$ cat config.mk
export PLATFORM = asap7
export DESIGN_NAME = prbs_lfsr
export DESIGN_NICKNAME = d
export VERILOG_FILES = /design/src/rtl/ber_pkg.sv /design/src/rtl/prbs_lfsr.sv
export SDC_FILE = /design/constraint.sdc
export NUM_CORES = 1
export LEC_CHECK = 0
export ABC_AREA = 1
export BUFFER_PORTS_ARGS = -buffer_cell BUFx2_ASAP7_75t_R
export CAP_MARGIN = 10
export CORE_AREA = 1.5 1.5 5.6 5.8
export CORNER = WC
export CTS_BUF_LIST = BUFx4_ASAP7_75t_R
export DETAILED_ROUTE_END_ITERATION = 7
export DIE_AREA = 0 0 7.1 7.3
export GPL_ROUTABILITY_DRIVEN = 0
export GPL_TIMING_DRIVEN = 0
export SETUP_SLACK_MARGIN = 40.0
export SKIP_LAST_GASP = 1
export SYNTH_ARGS = -nofsm -noshare
export SYNTH_HDL_FRONTEND = slang
export SYNTH_SLANG_ARGS = --single-unit
$ cat constraint.sdc
# times in ps, capacitances in fF
create_clock -name clock -period 330 [get_ports clock]
set_clock_uncertainty 20 [all_clocks]
set_input_delay 66 -clock clock [delete_from_list [all_inputs] [get_ports clock]]
set_output_delay 66 -clock clock [all_outputs]
set_load 0.5 [all_outputs]
$ cat src/rtl/ber_pkg.sv
// Shared types and helpers for the PRBS BER checker and the matching TX PRBS generator.
// No logic of its own; everything here is constants, types and a pure function.
// Backpressure: not applicable.
package ber_pkg;

   // Default PRBS7 polynomial x^7 + x^6 + 1
   localparam int DEF_PRBS_LEN = 7;
   localparam int DEF_PRBS_TAP = 6;

   // Widest LFSR the shared shift helper supports (LEN must stay below this)
   localparam int PRBS_MAX_LEN = 32;

   typedef enum logic [1:0] {
      SEED   = 2'b00,
      VERIFY = 2'b01,
      LOCKED = 2'b10
   } ber_state_t;

   // One left shift of the LFSR with bit_in entering at the LSB
   function automatic logic [PRBS_MAX_LEN-1:0] prbs_next(input logic [PRBS_MAX_LEN-1:0] lfsr,
                                                         input logic                    bit_in);
      return (lfsr << 1) | PRBS_MAX_LEN'(bit_in);
   endfunction

endpackage

$ cat src/rtl/prbs_lfsr.sv
// Fibonacci PRBS LFSR x^LEN + x^TAP + 1 with a load-bit / free-run select; shared with TX.
// pred is combinational from the register; the register updates on the edge after advance.
// Holds its state whenever advance is low.
module prbs_lfsr
   import ber_pkg::*;
#(
   parameter int LEN = DEF_PRBS_LEN,
   parameter int TAP = DEF_PRBS_TAP
) (
   input  logic           clock,
   input  logic           reset_n,
   input  logic           advance,
   input  logic           load_sel,
   input  logic           bit_in,
   output logic           pred,
   output logic [LEN-1:0] lfsr
);

   logic                    shift_bit;
   logic [PRBS_MAX_LEN-1:0] next_wide;
   logic                    unused_hi;

   assign pred      = lfsr[LEN-1] ^ lfsr[TAP-1];
   // load_sel=1 trains the register from the line, load_sel=0 lets it run on its own prediction
   assign shift_bit = load_sel ? bit_in : pred;
   assign next_wide = prbs_next(PRBS_MAX_LEN'(lfsr), shift_bit);
   assign unused_hi = ^next_wide[PRBS_MAX_LEN-1:LEN];

   // Shift register: advance one position per accepted bit
   always_ff @(posedge clock) begin
      if (!reset_n) begin
         lfsr <= '0;
      end else if (advance) begin
         lfsr <= next_wide[LEN-1:0];
      end
   end

endmodule

==> results of run 1 <==
layout by cell type (no fill, tap or decap):
cell and instances:
BUFx2 12, BUFx3 5, INVx1 5, OA21x2 12, INVx2 5, AO21x1 1, AOI21x1 2, DFFHQNx1 7
NAND2x1 1, BUFx4 4, XOR2x2 1
worst max-delay path: stages (launching register included):
cell,delay [ps]
DFFHQNx1,83
XOR2x2,59
BUFx3,24
routing by layer:
layer | vias up | global-route usage, % | part of all wire (%)
M1 | 148 | - | -
M2 | 174 | 3.36 | 39
M3 | 21 | 3.15 | 38
M4 | 5 | 3.08 | 15
M5 | 0 | 1.44 | 6.3
M6 | 0 | 0 | 0
M7 | - | 0 | 0
metrics by stage:
stage	instance area, um^2	util [%]
after global routing	6.94	42.3
after floorplan	4.30	-
after CTS	6.79	41.4
after global placement	6.05	36.9
final	6.94	42.3
after detailed placement	6.05	36.9
report_power, final:
| part | internal [uW] | leakage, uW | switching, uW |
|---|---|---|---|
| Sequential | 21.3 | 0.0195 | 0.608 |
| Clock | 16.9 | 0.00660 | 7.16 |
| Combinational | 5.96 | 0.0600 | 3.82 |
path summary, 6_finish.rpt:
check | depth (start not counted) | slack, ps | start | end
setup reg to reg | 5 | 76 | lfsr[5]$_SDFFE_PN0P_ | lfsr[5]$_SDFFE_PN0P_
hold / removal | 3 | 17 | bit_in | lfsr[0]$_SDFFE_PN0P_
hold reg to reg | 2 | 77 | lfsr[0]$_SDFFE_PN0P_ | lfsr[0]$_SDFFE_PN0P_
setup / recovery | 2 | 12 | lfsr[6]$_SDFFE_PN0P_ | pred
area by class of cell:
cell class | instances | area, um^2 | share of cell area (%)
multi-input combinational | 17 | 1.79 | 25.8
inverter | 10 | 0.510 | 7.35
tap | 30 | 0.875 | 12.6
sequential | 7 | 2.04 | 29.4
clock buffer | 4 | 0.408 | 5.88
timing repair buffer | 17 | 1.31 | 18.9
timing repair:
item | in CTS | in global routing
hold endpoints to repair | 0 | 0
pin swaps | 1 | 0
resized for setup | 3 | 5
endpoints found under the setup margin | 3 | 7
setup buffers | 4 | 1
cell usage after synthesis, drive strengths merged:
cell type,n,area [um^2]
DFFHQN,7,2.04
INV,10,0.467
XOR2,1,0.160
NAND2,1,0.0875
AOI21,2,0.233
AO21,1,0.0875
OA21,12,1.22
logic make-up (layout without fill, tap and decap cells):
group / count (synthesis) / after routing / share of synthesized area, %
flip-flops: 7 / 7 / 47.5
XOR/XNOR: 1 / 1 / 3.73
AO/OA/AOI/OAI: 15 / 15 / 35.9
buffers and inverters: 10 / 31 / 10.8
AND/OR/NAND/NOR: 1 / 1 / 2.03
==> metrics, run 1 <==
clock latency at the later pin of the worst-skew pair=65 ps; Placed Cells=76; first-pass GRT wire length=128 um; hold_buf cts=0; final setup margin=11.8 ps; Slew HR=85.8%; nets@finish=61; Post-Syn Instances=34; hold_ws=17.2 ps; vias per std cell=4.09; Leak=0.0860 uW; CTS sink cnt=7; Avg WL per Cell=0.941 um; Synth warnings=1; startpoint types=flip-flop; critical-path maximum fanout=2; number of global-route vias before repair=332; starting density of the core=26.2%; Die H=7.30 um; Syn Nets=39; Fin. Hold Viols=0; Clock Path Buffers=2; final slew viol count=0; Detailed Route WL=80 um; I/O pins=13; Inserted Clock Buffers=3; Fmax achieved=3.14 GHz; Reg clk slew, reported paths=19 ps; ANT nets after route=0; crit path time final=318 ps; H-tree depth=1; Buffers on Ports=12; # rows=15; WL M2=31 um; Worst setup EP type=output port; Die X-Extent=7.10 um; fin crit share=96.4%; Core Area=16.4 um^2; crit path kind=reg -> out; Mapped Area=4.30 um^2; Synth Register Bits=7; Place WS=70.1 ps; hpwl dp=65.6 um; Finish-stage setup viols=0; final setup TNS=0 ps; Worst Tran Pin Value=45.5 ps; Min-Delay Path Class=in -> reg; die area=51.8 um^2; routed length on M3=30 um; Layout area overhead=61.4%; vias=348; max FFs per register=7; largest net degree at the start of global routing=9; Regs by FF count=lfsr (7); PD cells=8030 nW/um^2; fraction of layout instances using a drive strength above 1=70.9%; GR Util All Layers=2.16%; syn_area_per_cell=0.127 um^2; RSZ-0062 raised after global routing=yes; Worst Path Required=244 ps; number of remaining DRC errors=0; critical path arrival=232 ps; Total Power=55.8 uW; Overflow after GRT=0; antenna cells=0; number of fill cells=93; Yosys cell types=8; initial drt markers=4; CTS root buf=BUFx4; Layout Cells excl Fill=85; DR pass1 iterations=2; maximum VDD drop=1.82 mV; status=finished clean; WL M4=12 um; TritonCTS clock tree=done; Top reg by flops=lfsr; Max-cap violations=0; sequential-to-total area share from yosys stat=47.5%
Power figures use the tool's default switching activity.
==> run 2, diff against run 1 <==
Settings changed: GPL_TIMING_DRIVEN 0 to unset.
==> run 2 against run 1 <==
- worst setup slack worse by 0.64 ps
- clock power hardly changed
- final cell count stayed put
- clock-buffer cell count stayed put
- core utilization is 0.18 points lower
==> metrics, run 2 (synthesized netlist as in run 1, its figures left out) <==
status=finished clean; Worst Tran Pin Value=46.8 ps; Worst R2R End=lfsr[5]$_SDFFE_PN0P_; final setup TNS=0 ps; initial drt markers=8; # rows=15; crit path max-delay cell type=DFFHQNx1; first-pass GRT wire length=140 um; crit path time final=319 ps; R2R Path Start=lfsr[5]$_SDFFE_PN0P_; Worst setup EP type=output port; final slew viol count=0; H-tree depth=1; max FFs per register=7; worst reg-to-reg setup slack=76 ps; fraction of layout instances using a drive strength above 1=67.3%; ANT nets after route=0; Layout area overhead=60.7%; largest net degree at the start of global routing=9; multi-input logic area=1.79 um^2; hpwl dp=67.6 um; Place WS=71.8 ps; clock latency at the later pin of the worst-skew pair=66 ps; Detailed Route WL=82 um; vias per std cell=3.95; number of global-route vias before repair=342; Fmax achieved=3.14 GHz; I/O pins=13; Core Area=16.4 um^2; Inserted Clock Buffers=3; Layout Cells excl Fill=85; critical-path maximum fanout=2; Fin. Hold Viols=0; Register Area=2.04 um^2; Die H=7.30 um; CTS sink cnt=7; WL M2=35 um; Buffers on Ports=12; Regs by FF count=lfsr (7); Finish-stage setup viols=0; Worst Path Required=244 ps; WL M4=10 um; critical path arrival=233 ps; GR Util All Layers=2.35%; Clock Path Buffers=2; RSZ-0062 raised after global routing=yes; fin crit share=96.6%; Die X-Extent=7.10 um; Leak=0.0847 uW; CP Cell Sequence=XOR2x2 -> BUFx3; Avg WL per Cell=0.965 um; R2R depth=5; antenna cells=0; PD cells=8090 nW/um^2; number of fill cells=104; Min-Delay Path Class=in -> reg; DR pass1 iterations=2; maximum VDD drop=1.51 mV; Reg clk slew, reported paths=19 ps; startpoint types=flip-flop; CTS root buf=BUFx4; nets@finish=61; delay of the slowest critical-path stage=83 ps; CP endpoint=pred; crit path launch=lfsr[5]$_SDFFE_PN0P_; routed length on M3=29 um; commonest non-fill, non-tap cells in the layout=12 x OA21x2, 12 x BUFx2, 7 x INVx1, 7 x DFFHQNx1, 5 x BUFx3; Overflow after GRT=0; final setup margin=11.1 ps; hold_buf cts=0; Slew HR=85.4%; die area=51.8 um^2; Max-cap violations=0; vias=336; TritonCTS clock tree=done; starting density of the core=26.2%; crit path kind=reg -> out; post-layout util=42.1%; Top reg by flops=lfsr; number of remaining DRC errors=0; Placed Cells=76
## run 2: power by group
group | leakage [uW] | internal (uW) | switching [uW]
logic | 0.0586 | 5.94 | 3.82
clock network | 0.00660 | 16.9 | 7.38
registers | 0.0195 | 21.3 | 0.537
## run 2: worst max-delay path: cells and delay by family (launching register included)
family | cells | cell delay, ps
xor+xnor | 1 | 59
flops | 1 | 83
buf+inv | 1 | 24
## run 2: metal layers
metal  share of wire [%]  track usage [%]  up-vias
M4                    12             2.60        9
M6                     0                0        0
M3                    35             3.53       19
M1                     -                -      148
M5                   7.3             1.78        0
M7                     0                0        -
M2                    43             3.99      160
## run 2: how the worst min path moves through the flow
stage	startpoint	to	slack, ps	depth (start not counted)
2_1_floorplan	bit_in	lfsr[0]$_SDFFE_PN0P_	59	2
5_1_grt	bit_in	lfsr[0]$_SDFFE_PN0P_	17	3
3_3_place_gp	lfsr[0]$_SDFFE_PN0P_	lfsr[0]$_SDFFE_PN0P_	79	2
4_1_cts	bit_in	lfsr[0]$_SDFFE_PN0P_	17	3
3_5_place_dp	lfsr[0]$_SDFFE_PN0P_	lfsr[0]$_SDFFE_PN0P_	79	2
6_report	bit_in	lfsr[0]$_SDFFE_PN0P_	17	3
## run 2: stage by stage
step,area [um^2],hold slack (ps),total power (uW)
finish,6.91,16.7,55.9
detailed placement,6.05,79.4,30.9
floorplan,4.30,58.9,27.5
CTS,6.81,16.8,56.1
global route,6.91,17.4,57.9
global placement,6.05,78.7,30.8
## run 2: what timing repair did
item,CTS,global route
gates resized for setup,4,2
endpoints found under the setup margin,3,5
gates cloned,0,0
endpoints found under the hold margin,0,0
setup buffers,4,1
pin swaps,1,1
## run 2: final cells by class
class	count	share of cell area, %
Sequential cell	7	29.5
Timing Repair Buffer	17	19.0
Inverter	10	6.96
Multi-Input combinational cell	17	25.9
Tap cell	30	12.7
Clock buffer	4	5.91
==> run 3, diff against run 2 <==
Clock period 330 ps to 285 ps, I/O delays scaled along.
==> run 3 against run 2 <==
- the flow now finishes with violations (negative setup slack)
- wire length increased by 2.4%
- final cell count increased by 5.9%
- register-to-register slack got worse by 42 ps
- clock-buffer cell count unchanged
- critical path type unchanged
- cell area increased by 7.8%
- sequential cell count unchanged
- largest cell class unchanged
- hold slack got worse by 8.9 ps
- power increased by 19%
==> metrics, run 3 (synthesized netlist as in run 1, its figures left out) <==
Max-cap violations=0; final slew viol count=0; starting density of the core=26.2%; Worst Path Required=208 ps; CTS root buf=BUFx4; Fin. Hold Viols=0; maximum VDD drop=1.81 mV; Detailed Route WL=84 um; critical path depth=2; I/O pins=13; Worst setup EP type=output port; Die H=7.30 um; commonest non-fill, non-tap cells in the layout=12 x OA21x2, 11 x BUFx3, 10 x BUFx2, 7 x DFFHQNx1, 6 x INVx1; hold_buf cts=0; GR Util M3=3.72%; Finish-stage setup viols=2; Overflow after GRT=0; Min-Delay Path Class=in -> reg; M2 GRT Util=4.48%; hpwl dp=67.6 um; fin crit share=109%; ANT nets after route=0; critical-path maximum fanout=2; cell family with most CP delay=flip-flops; CP Cell Sequence=XOR2x2 -> BUFx3; Place WS=35.8 ps; die area=51.8 um^2; commonest non-fill, non-tap cell in the layout=OA21x2; crit path time final=310 ps; Fmax achieved=3.23 GHz; # rows=15; startpoint types=flip-flop; hold_ws=7.86 ps; Leak=0.101 uW; TritonCTS clock tree=done; Buffers on Ports=12; violated checks=negative setup slack; initial drt markers=7; crit path kind=reg -> out; Worst Tran Pin Value=47.6 ps; vias per std cell=4.06; worst reg-to-reg setup slack=34 ps; largest net degree at the start of global routing=9; Clock Path Buffers=2; RSZ-0062 raised after global routing=yes; gr busiest metal=M2; CTS sink cnt=7; Layout area overhead=73.2%; crit path max-delay cell type=DFFHQNx1; max FFs per register=7; M4 Use GR=2.43%; first-pass GRT wire length=149 um; Reg clk slew, reported paths=19 ps; final setup margin=-24.8 ps; Inserted Clock Buffers=3; Avg WL per Cell=0.933 um; delay of the slowest critical-path stage=83 ps; H-tree depth=1; status=complete, but fails checks; Top reg by flops=lfsr; PD cells=8930 nW/um^2; area post-placement=6.05 um^2; R2R Path Start=lfsr[5]$_SDFFE_PN0P_; number of remaining DRC errors=0; number of fill cells=109; Slew HR=85.1%; GR Util All Layers=2.46%; number of global-route vias before repair=367; vias=365; Register Area=2.04 um^2; nets@finish=66; CP endpoint=pred; worst path bufs/invs=1; fraction of layout instances using a drive strength above 1=71.7%; critical path arrival=233 ps; clock latency at the later pin of the worst-skew pair=66 ps; Core Area=16.4 um^2; Worst R2R End=lfsr[5]$_SDFFE_PN0P_; DR pass1 iterations=2; crit path launch=lfsr[5]$_SDFFE_PN0P_; Regs by FF count=lfsr (7); antenna cells=0; Die X-Extent=7.10 um; R2R depth=5; multi-input logic area=1.79 um^2; Final Cell Area=7.45 um^2
==> run 3: worst reg2reg max path, stage by stage, from the launching register on <==
cell and delay, ps:
DFFHQNx1 83, BUFx3 37, INVx2 11, BUFx3 24, OA21x2 29, OA21x2 30
==> run 3: power breakdown <==
group	leakage (uW)	switching [uW]	internal [uW]
logic	0.0749	4.76	8.41
clock network	0.00660	8.48	19.5
registers	0.0195	0.672	24.6
total	0.101	13.9	52.6
==> run 3: metrics by stage <==
stage / power [uW] / TNS (ps) / instances / utilization [%]
after global routing: 69.0 / -48.7 / 90 / 45.4
after floorplan: 31.8 / 0 / 34 / -
after global placement: 35.7 / 0 / 76 / 36.9
final: 66.6 / -36.3 / 90 / 45.4
after CTS: 66.5 / -39.6 / 89 / 44.4
after detailed placement: 35.7 / 0 / 76 / 36.9
==> run 3: area by class of cell <==
cell class | count | area share (%)
clock buffer | 4 | 5.48
inverter | 10 | 6.65
multi-input combinational | 17 | 24.1
sequential | 7 | 27.4
tap | 30 | 11.7
timing repair buffer | 22 | 24.7
==> run 3: worst min-delay path by stage <==
| stage | to | depth (start not counted) | start |
|---|---|---|---|
| 2_1_floorplan | lfsr[0]$_SDFFE_PN0P_ | 2 | bit_in |
| 3_3_place_gp | lfsr[0]$_SDFFE_PN0P_ | 2 | lfsr[0]$_SDFFE_PN0P_ |
| 3_5_place_dp | lfsr[0]$_SDFFE_PN0P_ | 3 | bit_in |
| 4_1_cts | lfsr[0]$_SDFFE_PN0P_ | 3 | bit_in |
| 5_1_grt | lfsr[0]$_SDFFE_PN0P_ | 3 | bit_in |
| 6_report | lfsr[0]$_SDFFE_PN0P_ | 3 | bit_in |
==> run 3: metal layers <==
layer	wire [um]	vias up
M7	0	-
M6	0	0
M5	7	0
M4	10	11
M3	30	19
M2	36	177
M1	-	158
==> run 3: timing repair <==
item                       in CTS  in global routing
pin swaps                       1                  1
setup endpoints to repair       8                 11
setup buffers                   9                  1
hold endpoints to repair        0                  0
resized for setup              11                  4
